## src/rtl/placar_basquete_param.sv

```systemverilog
// Basketball scoreboard: per-team score channels, shot clock with buzzer, error LED.
// Define PLACAR_UNDO_EN to add the one-deep undo port (desfazer).
module placar_canal #(
  parameter int W = 8
) (
  input  logic         clk,
  input  logic         clr_n,
  input  logic         ld,
  input  logic [W-1:0] d,
  output logic [W-1:0] q
);
  always_ff @(posedge clk or negedge clr_n)
    if (!clr_n)  q <= '0;
    else if (ld) q <= d;
endmodule

module placar_basquete_param #(
  parameter int N_TIMES    = 2,
  parameter int PONTOS_W   = 8,
  parameter int MAX_PONTOS = 199,
  parameter int T_LONGO    = 24,
  parameter int T_CURTO    = 14,
  parameter int BUZ_TICKS  = 3
) (
  input  logic                          clk,
  input  logic                          clr_n,
  input  logic                          tick,
  input  logic                          evento,
  input  logic [$clog2(N_TIMES)-1:0]    sel_time,
  input  logic [1:0]                    pontos,
  input  logic                          negativo,
  input  logic                          recarga,
  input  logic                          curto,
  input  logic                          parar,
`ifdef PLACAR_UNDO_EN
  input  logic                          desfazer,
`endif
  output logic [N_TIMES*PONTOS_W-1:0]   placar,
  output logic [$clog2(T_LONGO+1)-1:0]  cronometro,
  output logic                          buzzer,
  output logic                          led_erro
);
  localparam int SEL_W = $clog2(N_TIMES);
  localparam int CR_W  = $clog2(T_LONGO+1);
  localparam int BZ_W  = $clog2(BUZ_TICKS+1);
  localparam int S_W   = PONTOS_W + 2;

  typedef enum logic [1:0] {PARADO, CONTANDO, ESGOTADO} est_t;

  logic [N_TIMES-1:0][PONTOS_W-1:0] pts;
  logic [N_TIMES-1:0]               ld;
  logic [PONTOS_W-1:0]              cur, novo, d_val;
  logic [S_W-1:0]                   soma;
  logic                             sel_ok, req, aceita, rejeita, do_ld;
  logic [SEL_W-1:0]                 ld_sel;
  logic                             desf_ok, desf_err;
  logic [SEL_W-1:0]                 undo_sel;
  logic [PONTOS_W-1:0]              undo_val;

  always_comb begin
    cur    = '0;
    sel_ok = 1'b0;
    for (int i = 0; i < N_TIMES; i++)
      if (sel_time == SEL_W'(i)) begin
        cur    = pts[i];
        sel_ok = 1'b1;
      end
  end

  assign soma    = S_W'(cur) + S_W'(pontos);
  assign req     = evento && (pontos != 2'd0);
  assign aceita  = req && sel_ok &&
                   (negativo ? (S_W'(cur) >= S_W'(pontos)) : (soma <= S_W'(MAX_PONTOS)));
  assign rejeita = req && !aceita;
  assign novo    = negativo ? PONTOS_W'(S_W'(cur) - S_W'(pontos)) : soma[PONTOS_W-1:0];

`ifdef PLACAR_UNDO_EN
  // A score request in the same cycle wins; the undo strobe is then ignored.
  logic undo_vld;
  assign desf_ok  = desfazer && !req && undo_vld;
  assign desf_err = desfazer && !req && !undo_vld;
  always_ff @(posedge clk or negedge clr_n)
    if (!clr_n) begin
      undo_vld <= 1'b0;
      undo_sel <= '0;
      undo_val <= '0;
    end else if (aceita) begin
      undo_vld <= 1'b1;
      undo_sel <= sel_time;
      undo_val <= cur;
    end else if (desf_ok) begin
      undo_vld <= 1'b0;
    end
`else
  assign desf_ok  = 1'b0;
  assign desf_err = 1'b0;
  assign undo_sel = '0;
  assign undo_val = '0;
`endif

  assign do_ld  = aceita || desf_ok;
  assign ld_sel = desf_ok ? undo_sel : sel_time;
  assign d_val  = desf_ok ? undo_val : novo;

  always_comb
    for (int i = 0; i < N_TIMES; i++)
      ld[i] = do_ld && (ld_sel == SEL_W'(i));

  placar_canal #(.W(PONTOS_W)) u_canal [N_TIMES-1:0] (
    .clk   (clk),
    .clr_n (clr_n),
    .ld    (ld),
    .d     ({N_TIMES{d_val}}),
    .q     (pts)
  );

  assign placar = pts;

  always_ff @(posedge clk or negedge clr_n)
    if (!clr_n)                   led_erro <= 1'b0;
    else if (rejeita || desf_err) led_erro <= 1'b1;
    else if (do_ld)               led_erro <= 1'b0;

  // Shot clock: any reload (explicit or from an accepted basket) beats a tick.
  est_t             est, est_n;
  logic [CR_W-1:0]  cron_n;
  logic [BZ_W-1:0]  buz_cnt, buz_n;
  logic             recarga_ef;

  assign recarga_ef = recarga || (aceita && !negativo);

  always_comb begin
    est_n  = est;
    cron_n = cronometro;
    buz_n  = buz_cnt;
    if (recarga_ef) begin
      cron_n = (recarga && curto) ? CR_W'(T_CURTO) : CR_W'(T_LONGO);
      buz_n  = '0;
      est_n  = parar ? PARADO : CONTANDO;
    end else begin
      case (est)
        PARADO:   if (!parar) est_n = CONTANDO;
        CONTANDO:
          if (parar) est_n = PARADO;
          else if (tick) begin
            if (cronometro <= CR_W'(1)) begin
              cron_n = '0;
              buz_n  = BZ_W'(BUZ_TICKS);
              est_n  = ESGOTADO;
            end else begin
              cron_n = cronometro - CR_W'(1);
            end
          end
        ESGOTADO: if (tick && buz_cnt != '0) buz_n = buz_cnt - BZ_W'(1);
        default:  est_n = PARADO;
      endcase
    end
  end

  always_ff @(posedge clk or negedge clr_n)
    if (!clr_n) begin
      est        <= PARADO;
      cronometro <= CR_W'(T_LONGO);
      buz_cnt    <= '0;
    end else begin
      est        <= est_n;
      cronometro <= cron_n;
      buz_cnt    <= buz_n;
    end

  assign buzzer = (buz_cnt != '0);
endmodule
```

## config.mk

```make
export PLATFORM = asap7
export DESIGN_NAME = placar_basquete_param
export DESIGN_NICKNAME = d
export VERILOG_FILES = /design/src/rtl/placar_basquete_param.sv
export SDC_FILE = /design/constraint.sdc
export NUM_CORES = 1
export LEC_CHECK = 0
export ABC_AREA = 1
export BUFFER_PORTS_ARGS = -buffer_cell BUFx4_ASAP7_75t_R
export CAP_MARGIN = 40
export CORE_MARGIN = 0.75
export CORE_UTILIZATION = 50
export CORNER = WC
export CTS_CLUSTER_DIAMETER = 50
export CTS_CLUSTER_SIZE = 12
export DETAILED_ROUTE_END_ITERATION = 10
export HOLD_SLACK_MARGIN = 6.0
export PLACE_DENSITY = 0.71
export SETUP_SLACK_MARGIN = 40.0
export SYNTH_ARGS = -nofsm -noshare
export SYNTH_HDL_FRONTEND = slang
export SYNTH_SLANG_ARGS = --single-unit
```

## constraint.sdc

```tcl
# times in ps, capacitances in fF
create_clock -name clk -period 1565 [get_ports clk]
set_input_delay 78.25 -clock clk [delete_from_list [all_inputs] [get_ports clk]]
set_output_delay 78.25 -clock clk [all_outputs]
set_load 0.5 [all_outputs]
```

==> out/results.tsv, run 1 <==
metric	value	unit
gp weighted congestion	0.5403	
reg2reg end	u_canal[1].q[5]	
RSZ-0062 raised after global routing	false	
fin nets	320	
proportion of layout cells with a drive suffix above 1	26.95	%
clock period minus worst slack	658.2	ps
I/O pins	34	
detailed-route wire length	545	µm
Final TNS setup	0	ps
status	complete, no violations	
core box area	63.42	µm²
Global Route Usage Sum	7.963	%
Post-Layout Inst Area	38.39	µm²
Die H	9.637	µm
DPL Wire Length	446.8	µm
DR pass1 iterations	2	
Leakage	357.6	nW
dominant synthesized flop cell	DFFASRHQNx1	
simple-gate share of the synthesized area	31.18	%
Yosys reg bits	26	
Placement Rows	29	
largest net degree at the start of global routing	29	
crit start category	flop	
remaining global-route overflow	0	
Adder-Cell Fraction of Synth Area	0	%
DRC	0	
Worst setup EP type	flop	
antenna cell count	0	
Crit path largest cell delay	126	ps
post-route insts no fill	366	
Synth warnings	1	
Vias	2219	
Max-cap violations	0	
Max Buffers Root-to-Sink	2	
first-pass GRT wire length	949	µm
Worst-path clk slew	68	ps
Slew headroom	39.74	%
Vias/cell	6.063	
Crit-path slowest cell	DFFASRHQNx1	
Clock Latency Late Sink	75	ps
Worst-Margin Slew	192.8	ps
Compound-Gate Fraction of Synth Area	24.35	%
WP data required	1610	ps
synth top area cells	DFFASRHQNx1 30%, OAI21x1 12%, NAND3x1 8.7%	
CP Class	flop to flop	
most used cell, CP	AOI21x1	
Die ar.	92.87	µm²
sequential area share after synthesis	29.77	%
CP Max Fanout	19	
WP buf/inv	2	
commonest non-fill, non-tap cells in the layout	45 x INVx1, 33 x OAI21x1, 33 x BUFx4, 26 x DFFASRHQNx1, 26 x TIEHIx1	
Starting DRT DRC Count	34	
Cell Chain, Critical Path	INVx1 -> NAND2x1 -> AOI21x1 -> AOI21x1 -> NOR2x1 -> NOR2x1 -> NOR3x1 -> OAI21x1 -> AOI21x1 -> BUFx2 -> AND2x4 -> OAI21x1	
Netlist Area Pre-Place	33.11	µm²
routed len/inst	1.489	µm
area leader, netlist	DFFASRHQNx1	
XOR/XNOR Fraction of Synth Area	3.919	%
final hold vios	0	
ys async rst share	100.0	%
fmax	1519	MHz
most common cell after layout, fill and taps aside	INVx1	
main combinational cell family by area after synthesis	simple AND/OR/NAND/NOR gates	
Worst Hold Class	input port to async pin	
synthesis-to-layout area growth	15.94	%
vias in the first global route	2215	
Die Width	9.637	µm
I/O Buffers	33	
internal reg-to-reg setup slack	907	ps
# resized after CTS	0	
Peak VDD IR	0.0004758	V
final worst-path cycle share	42.06	%
Layout Skew	8.280	ps
Data arrival, critical path	703	ps
Fin Hold WS	25.54	ps
Placed Cells	360	
Avg Cell Area, Syn	0.1319	µm²
placed cell areas	37.85	µm²
clock root buffer	BUFx2	
CTS H-tree depth	1	
TritonCTS clock tree	done	
top cell type's share of synthesized area	29.77	%
delay-heaviest family, CP	simple AND/OR/NAND/NOR gates	
antenna viol nets, final	0	
CTS Buf Count	3	
reg-to-reg startpoint	u_canal[1].q[1]	
clk sinks	26	
Mapped Cells	251	
Pins Over Slew Limit	0	
reg2reg path depth	12	
post-synthesis cell type count	29	
initial core utilization	52.21	%
Pwr Total	0.07759	mW
filler cell count	391	
PD cells	2021	mW/mm²
final setup fails	0	
[cell type report]
type                       instances  area [µm²]  share of cell area (%)
multi-input combinational        170       19.68                   51.27
sequential                        26       9.856                   25.67
timing repair buffer              36       3.587                   9.343
inverter                          46       2.041                   5.317
tap                               58       1.691                   4.406
tie                               26       1.137                   2.962
clock buffer                       4      0.3937                   1.025
[per-layer routing]
metal | track usage [%] | vias to the layer above | routed length, µm
M4 | 1.588 | 19 | 37
M5 | 1.706 | 0 | 12
M6 | 0 | 0 | 0
M3 | 17.59 | 75 | 297
M2 | 17.47 | 1238 | 198
M1 | - | 887 | -
M7 | 0 | - | 0
[synthesized netlist by cell type (4+ instances only)]
cell type / count
AO21x1: 11
NAND2x1: 23
AOI21x1: 14
OAI21x1: 33
AND2x4: 4
BUFx12f: 4
NOR2x1: 21
DFFASRHQNx1: 26
INVx1: 45
NAND2x2: 6
NAND3x1: 18
AND2x2: 8
OA21x2: 11
XOR2x2: 7
[logic make-up (layout without fill, tap and decap cells)]
group,Yosys count,after routing
and+or+nand+nor,90,90
AOI/OAI and AO/OA,72,72
buffers and inverters,54,86
DFF,26,26
xor gates and xnor gates,8,8
other,1,26
[stage by stage]
step / worst slack (ps) / utilization (%)
finish: 906.8 / 60.53
global route: 875.2 / 60.53
CTS: 909.4 / 60.41
detailed placement: 829.5 / 59.68
global placement: 839.0 / 59.68
floorplan: 1034 / -
[flip-flops by register name, indices dropped and copies added (netlist names)]
name        cells
u_canal.q      16
buz_cnt         2
led_erro        1
est             2
cronometro      5
[worst reg2reg max path: stages (launching register included)]
cell and delay, ps:
DFFASRHQNx1 126, INVx1 34, NAND2x1 31, AOI21x1 34, AOI21x1 49, NOR2x1 42, NOR2x1 32, NOR3x1 31
OAI21x1 38, AOI21x1 23, BUFx2 89, AND2x4 76, OAI21x1 24
[worst max path at each step]
stage,depth (start not counted),slack [ps],endpoint,startpoint
4_1_cts,12,909,u_canal[0].q[5],u_canal[1].q[1]
5_1_grt,12,875,u_canal[1].q[5],u_canal[1].q[1]
2_1_floorplan,13,1034,u_canal[1].q[7],sel_time
6_report,12,907,u_canal[1].q[5],u_canal[1].q[1]
3_3_place_gp,14,839,u_canal[0].q[7],sel_time
3_5_place_dp,14,829,u_canal[0].q[7],sel_time
[power breakdown]
group          switching, mW  leakage [nW]  internal (mW)
Clock                0.00454          6.13        0.00324
Combinational         0.0233           291         0.0216
Sequential           0.00482          60.1         0.0198
[repair_timing]
item,CTS,global route
hold buffers,1,1
setup buffers,0,0
endpoints found under the hold margin,8,1
Note: power is estimated with default switching activity, not from simulation.
==> run 2, diff against run 1 <==
==> constraint.sdc (replaced) <==
# times in ps, capacitances in fF
create_clock -name clk -period 624 [get_ports clk]
set_input_delay 31.2 -clock clk [delete_from_list [all_inputs] [get_ports clk]]
set_output_delay 31.2 -clock clk [all_outputs]
set_load 0.5 [all_outputs]
==> run 2 against run 1 <==
Flip-flop and latch count unchanged. Clock power increased by 120%. Sequential power increased by 150%. First-iteration DRC count increased by 41%. Critical path depth unchanged. Setup slack got worse by 850 ps.
==> out/results.tsv, run 2 (synthesis results as in run 1) <==
metric	value	unit	change
M2 Wirelength	222	µm	+12%
most used cell, CP	AOI21x1		
crit start category	flop		
Placement Rows	29		unchanged
most common cell after layout, fill and taps aside	INVx1		
core box area	63.42	µm²	unchanged
Vias	2355		+6.1%
Worst-Margin Slew	185.2	ps	-7.637 ps
CP Class	flop to flop		
CTS Buf Count	3		unchanged
Worst setup EP type	flop		
Worst Hold Class	input port to flop		
WP data required	680	ps	-930 ps
DR pass1 iterations	3		+1
Die ar.	92.87	µm²	unchanged
Slew headroom	42.12	%	+2.4 points
post-route insts no fill	388		+6.0%
Worst-path clk slew	76	ps	+7 ps
I/O Buffers	33		unchanged
Placed Cells	365		+1.4%
Crit-path slowest cell	DFFASRHQNx1		
Pins Over Slew Limit	0		unchanged
routed len/inst	1.518	µm	+1.9%
status	complete, no violations		
initial core utilization	52.21	%	unchanged
Biggest register	u_canal.q		
WP buf/inv	2		unchanged
CP Max Fanout	7		-12
Die H	9.637	µm	unchanged
commonest non-fill, non-tap cells in the layout	45 x INVx1, 33 x OAI21x1, 33 x BUFx4, 26 x DFFASRHQNx1, 26 x TIEHIx1		
Global Route Usage Sum	8.488	%	+0.53 points
clk sinks	26		unchanged
DPL Wire Length	453.5	µm	+1.5%
Vias/cell	6.070		+0.11%
antenna viol nets, final	0		unchanged
placed cell areas	38.23	µm²	+1.0%
TritonCTS clock tree	done		
RSZ-0062 raised after global routing	true		
DRC	0		unchanged
max reg flops	16		unchanged
antenna cell count	0		unchanged
Max Buffers Root-to-Sink	2		unchanged
Setup WS pre-CTS	38.90	ps	-790.6 ps
M4 WL	37	µm	unchanged
first-pass GRT wire length	991	µm	+4.4%
proportion of layout cells with a drive suffix above 1	31.82	%	+4.9 points
I/O pins	34		unchanged
Worst Slack Setup Final	61.48	ps	-845.3 ps
Max-cap violations	0		unchanged
final hold vios	0		unchanged
final setup fails	0		unchanged
Fin Hold WS	24.12	ps	-1.426 ps
Clock Latency Late Sink	79	ps	+3 ps
largest net degree at the start of global routing	27		-6.9%
CTS H-tree depth	1		unchanged
Peak VDD IR	0.001145	V	+140%
delay-heaviest family, CP	compound AO/OA/AOI/OAI gates		
Die Width	9.637	µm	unchanged
detailed-route wire length	589	µm	+8.1%
fmax	1778	MHz	+17%
synthesis-to-layout area growth	20.78	%	
clock root buffer	BUFx2		
Data arrival, critical path	618	ps	-85 ps
remaining global-route overflow	0		unchanged
Final TNS setup	0	ps	unchanged
final worst-path cycle share	90.15	%	+48 points
top flop regs	u_canal.q (16), cronometro (5)		
WL M3	308	µm	+3.7%
Starting DRT DRC Count	48		+41%
gp weighted congestion	0.5323		-1.5%
Leakage	379.8	nW	+6.2%
Cell Chain, Critical Path	INVx1 -> NAND2x1 -> AOI21x1 -> AOI21x1 -> NOR2x1 -> NOR2x1 -> NOR3x1 -> OAI21x1 -> AOI21x1 -> BUFx3 -> AO21x1 -> NAND2x2		
Layout Skew	9.626	ps	+1.346 ps
PD cells	4999	mW/mm²	+150%
fin nets	342		+6.9%
filler cell count	379		-3.1%
vias in the first global route	2207		-0.36%
Post-Layout Inst Area	39.99	µm²	+4.2%
Crit path largest cell delay	118	ps	-8 ps
clock period minus worst slack	562.5	ps	-95.67 ps
-- run 2: cell types whose count changed in the layout (fill, tap and decap cells not counted) --
cell and delta:
BUFx4f +1, BUFx3 +4, INVx3 +1, BUFx2 +17, BUFx8 -1
-- run 2: area by class of cell --
class                   instances  area, µm²  share of cell area, %
clock inverters                 1    0.07290                 0.1823
flip-flops and latches         26      9.856                  24.64
inverters                      46      2.041                  5.104
well taps                      58      1.691                  4.229
clock buffers                   3     0.2187                 0.5468
tie cells                      26      1.137                  2.844
repair buffers                 58      5.293                  13.23
multi-input cells             170      19.68                  49.22
-- run 2: tightest hold or removal path, stage by stage --
cell and delay, ps:
BUFx2 19, BUFx4 33, NOR2x1 19, NAND2x1 22, OAI21x1 16
-- run 2: worst paths after layout --
kind | startpoint | endpoint | slack, ps | cells past startpoint
worst max-delay path | u_canal[1].q[1] | u_canal[1].q[7] | 61 | 12
worst min-delay path | recarga | cronometro[4] | 24 | 5
worst max register to register | u_canal[1].q[1] | u_canal[1].q[7] | 61 | 12
worst min register to register | u_canal[1].q[6] | u_canal[1].q[6] | 79 | 1
max in group asynchronous | clr_n | cronometro[3] | 506 | 3
min in group asynchronous | clr_n | u_canal[1].q[6] | 24 | 3
-- run 2: where the power goes --
group	switching [mW]	leakage, nW	internal, mW
registers	0.0108	60.1	0.0497
logic	0.0616	316	0.0604
clock network	0.0125	3.89	0.00452
total	0.0849	380	0.115
-- run 2: stage by stage --
stage | total power [mW] | util [%]
3_5_place_dp | 0.1763 | 60.28
5_1_grt | 0.2097 | 63.06
6_report | 0.1999 | 63.06
2_1_floorplan | 0.1478 | -
3_3_place_gp | 0.1758 | 60.28
4_1_cts | 0.1960 | 61.82
-- run 2: timing repair --
| action | CTS | global route |
|---|---|---|
| hold endpoints to repair | 29 | 1 |
| resized for setup | 1 | 3 |
| hold buffers | 6 | 1 |
| setup buffers | 3 | 9 |
| gates cloned | 0 | 0 |
| setup endpoints to repair | 4 | 18 |
| pin swaps | 0 | 8 |
-- run 2: layer usage --
metal | track usage [%] | up-vias | part of all wire [%]
M5 | 2.607 | 0 | 3.4
M6 | 0 | 0 | 0
M7 | 0 | - | 0
M2 | 18.81 | 1308 | 38
M1 | - | 930 | -
M4 | 1.270 | 19 | 6.3
M3 | 18.36 | 98 | 52
==> run 3, diff against run 2 <==
--- a/config.mk
+++ b/config.mk
@@ -5,7 +5,7 @@
 export SDC_FILE = /design/constraint.sdc
 export NUM_CORES = 1
 export LEC_CHECK = 0
-export ABC_AREA = 1
+export ABC_AREA = 0
 export BUFFER_PORTS_ARGS = -buffer_cell BUFx4_ASAP7_75t_R
 export CAP_MARGIN = 40
 export CORE_MARGIN = 0.75
@@ -15,7 +15,7 @@
 export CTS_CLUSTER_SIZE = 12
 export DETAILED_ROUTE_END_ITERATION = 10
 export HOLD_SLACK_MARGIN = 6.0
-export PLACE_DENSITY = 0.71
+export PLACE_DENSITY = 0.72
 export SETUP_SLACK_MARGIN = 40.0
 export SYNTH_ARGS = -nofsm -noshare
 export SYNTH_HDL_FRONTEND = slang
==> run 3 against run 2 <==
Clock power about the same. Register-to-register slack better by 15 ps. Combinational power down 7%. Non-clock buffer count down 15. Cell count down 14%. Critical path type unchanged. Global-route usage up 0.16 points. Power down 0.64%. Largest cell class unchanged.
==> out/results.tsv, run 3 <==
metric	value	unit	change
final setup fails	0		unchanged
Worst setup EP type	flop		
clock root buffer	BUFx2		
Cell Chain, Critical Path	AND3x4 -> AOI21x1 -> OR5x1 -> OA211x2 -> AO32x1 -> BUFx2 -> OAI21x1 -> OA21x2		
CTS Buf Count	3		unchanged
internal reg-to-reg setup slack	76	ps	+15 ps
combinational power share	57.4	%	-3.8 points
fmax	1826	MHz	+2.7%
Die H	9.027	µm	-6.3%
reg2reg end	u_canal[0].q[4]		
proportion of layout cells with a drive suffix above 1	40.86	%	+9.0 points
Netlist Area Pre-Place	28.33	µm²	-14%
Setup WS pre-CTS	83.28	ps	+44.38 ps
Vias/cell	6.393		+5.3%
Peak VDD IR	0.001301	V	+14%
Crit-path slowest cell	DFFASRHQNx1		
I/O Buffers	33		unchanged
vias in the first global route	1893		-14%
remaining global-route overflow	0		unchanged
fin nets	291		-15%
DPL Wire Length	409.6	µm	-9.7%
Worst Slack Setup Final	76.43	ps	+14.95 ps
switching part of the total power	37.60	%	-4.8 points
clock period minus worst slack	547.6	ps	-14.95 ps
core box area	54.72	µm²	-14%
dominant synthesized flop cell	DFFASRHQNx1		
synthesis-to-layout area growth	20.48	%	
CP Class	flop to flop		
antenna viol nets, final	0		unchanged
WP buf/inv	1		-1
synth top area cells	DFFASRHQNx1 35%, OAI21x1 7.8%, OA21x2 7.6%		
DR pass1 iterations	4		+1
Clock Latency Late Sink	78	ps	about the same
area leader, netlist	DFFASRHQNx1		
Starting DRT DRC Count	35		-27%
CP Max Fanout	8		+1
CTS H-tree depth	1		unchanged
routed len/inst	1.610	µm	+6.0%
initial core utilization	51.77	%	-0.43 points
Pins Over Slew Limit	0		unchanged
Reg power frac	34.2	%	+3.9 points
detailed-route wire length	536	µm	-9.0%
Crit path largest cell delay	124	ps	+5 ps
Yosys reg bits	26		unchanged
top-count cell post-synth	INVx1		
I/O pins	34		unchanged
Worst-Margin Slew	180.3	ps	-4.929 ps
WHS Endpoint	u_canal[0].q[0]		
Max-cap violations	0		unchanged
Leakage	350.7	nW	-7.7%
sequential area share after synthesis	34.79	%	+5.0 points
Worst-path clk slew	76	ps	about the same
largest net degree at the start of global routing	27		unchanged
ys async rst share	100.0	%	unchanged
antenna cell count	0		unchanged
TritonCTS clock tree	done		
top cell type's share of synthesized area	34.79	%	+5.0 points
clk sinks	26		unchanged
crit start category	flop		
RSZ-0062 raised after global routing	false		
Net Sw Power	0.07470	mW	-12%
Layout Skew	11.01	ps	+1.382 ps
first-pass GRT wire length	881	µm	-11%
Biggest register	u_canal.q		
Clock power frac	8.4	%	about the same
commonest non-fill, non-tap cells in the layout	33 x INVx1, 33 x BUFx4, 26 x DFFASRHQNx1, 26 x TIEHIx1, 21 x OA21x2		
reg-to-reg startpoint	u_canal[1].q[3]		
# resized after CTS	0		-1
Final TNS setup	0	ps	unchanged
Avg Cell Area, Syn	0.1294	µm²	-1.9%
filler cell count	324		-15%
Data arrival, critical path	605	ps	-13 ps
WP data required	681	ps	+2 ps
delay-heaviest family, CP	compound AO/OA/AOI/OAI gates		
Global Route Usage Sum	8.650	%	+0.16 points
Slew headroom	43.66	%	+1.5 points
reg2reg path depth	8		-4
area of the multi-input gates	15.45	µm²	-21%
Die Width	9.027	µm	-6.3%
Synth warnings	1		unchanged
top flop regs	u_canal.q (16), cronometro (5)		
Worst Hold Class	input port to flop		
Die ar.	81.49	µm²	-12%
post-synthesis cell type count	34		+17%
Register Area	9.856	µm²	unchanged
Vias	2129		-9.6%
final worst-path cycle share	87.75	%	-2.4 points
Placement Rows	27		-6.9%
DRC	0		unchanged
Max Buffers Root-to-Sink	2		unchanged
internal power	0.1236	mW	+7.8%
status	complete, no violations		
PD cells	5820	mW/mm²	+16%
Mapped Cells	219		-13%
Post-synth top cells	33 x INVx1, 26 x DFFASRHQNx1, 21 x OA21x2		
max reg flops	16		unchanged
Fin Hold WS	12.82	ps	-11.30 ps
gp weighted congestion	0.5526		+3.8%
final hold vios	0		unchanged
hold path cells	3		-2
Hold Startpoint	sel_time		
[run 3: cell count changes after synthesis, sizes merged, moves of 10 or more]
cell   delta
OAI21    -14
NOR2     -19
NAND3    -19
XNOR2    +11
OA21     +10
NAND2    -17
[run 3: final cells by class]
class / count / area share, %
well taps: 54 / 4.613
multi-input cells: 143 / 45.28
inverters: 37 / 5.041
tie cells: 26 / 3.332
repair buffers: 43 / 12.00
clock buffers: 3 / 0.6408
flip-flops and latches: 26 / 28.88
clock inverters: 1 / 0.2136
[run 3: cells by family (layout without fill, tap and decap cells)]
family	after synthesis	in the layout	synth area share (%)
DFF	26	26	34.79
and+or+nand+nor	56	56	18.73
xor gates and xnor gates	11	11	6.330
other	1	26	0.1544
AOI/OAI and AO/OA	76	76	29.49
buffers and inverters	49	84	10.50
[run 3: what timing repair did]
action,CTS,global route
hold buffers,8,0
hold endpoints to repair,29,0
setup buffers,0,0
[run 3: worst min-delay path, stage by stage]
cell and delay [ps]:
BUFx4 44, OR4x1 36, XNOR2x1 15
[run 3: worst max path at each step]
stage               slack (ps)             from               to  depth (start not counted)
floorplan                  134  u_canal[1].q[4]  u_canal[0].q[2]                          9
global route                60  u_canal[1].q[3]  u_canal[0].q[4]                          8
CTS                         79  u_canal[1].q[3]  u_canal[0].q[4]                          8
finish                      76  u_canal[1].q[3]  u_canal[0].q[4]                          8
global placement            95  u_canal[1].q[3]  u_canal[1].q[3]                          8
detailed placement          83  u_canal[1].q[3]  u_canal[0].q[4]                          8
[run 3: layer usage]
metal  up-vias  share of wire, %  wire length, µm  track usage, %
M4          25               8.4               45           1.513
M5           0               2.6               14           2.350
M2        1170                38              203           20.64
M7           -                 0                0               0
M1         825                 -                -               -
M3         109                51              273           17.52
M6           0                 0                0               0
[run 3: power by group through the flow]
stage / combinational [mW] / sequential (mW) / clock (mW)
3_5_place_dp: 0.113 / 0.0691 / 0
2_1_floorplan: 0.0856 / 0.0671 / 0
5_1_grt: 0.120 / 0.0692 / 0.0182
6_report: 0.114 / 0.0680 / 0.0167
4_1_cts: 0.114 / 0.0680 / 0.0167
3_3_place_gp: 0.113 / 0.0689 / 0
[run 3: stage by stage]
stage	instances	total power, mW	util (%)	cell area [µm²]
6_report	333	0.1986	62.38	34.13
2_1_floorplan	244	0.1527	-	29.42
4_1_cts	333	0.1990	62.38	34.13
3_3_place_gp	321	0.1819	60.78	33.26
3_5_place_dp	321	0.1824	60.78	33.26
5_1_grt	333	0.2076	62.38	34.13
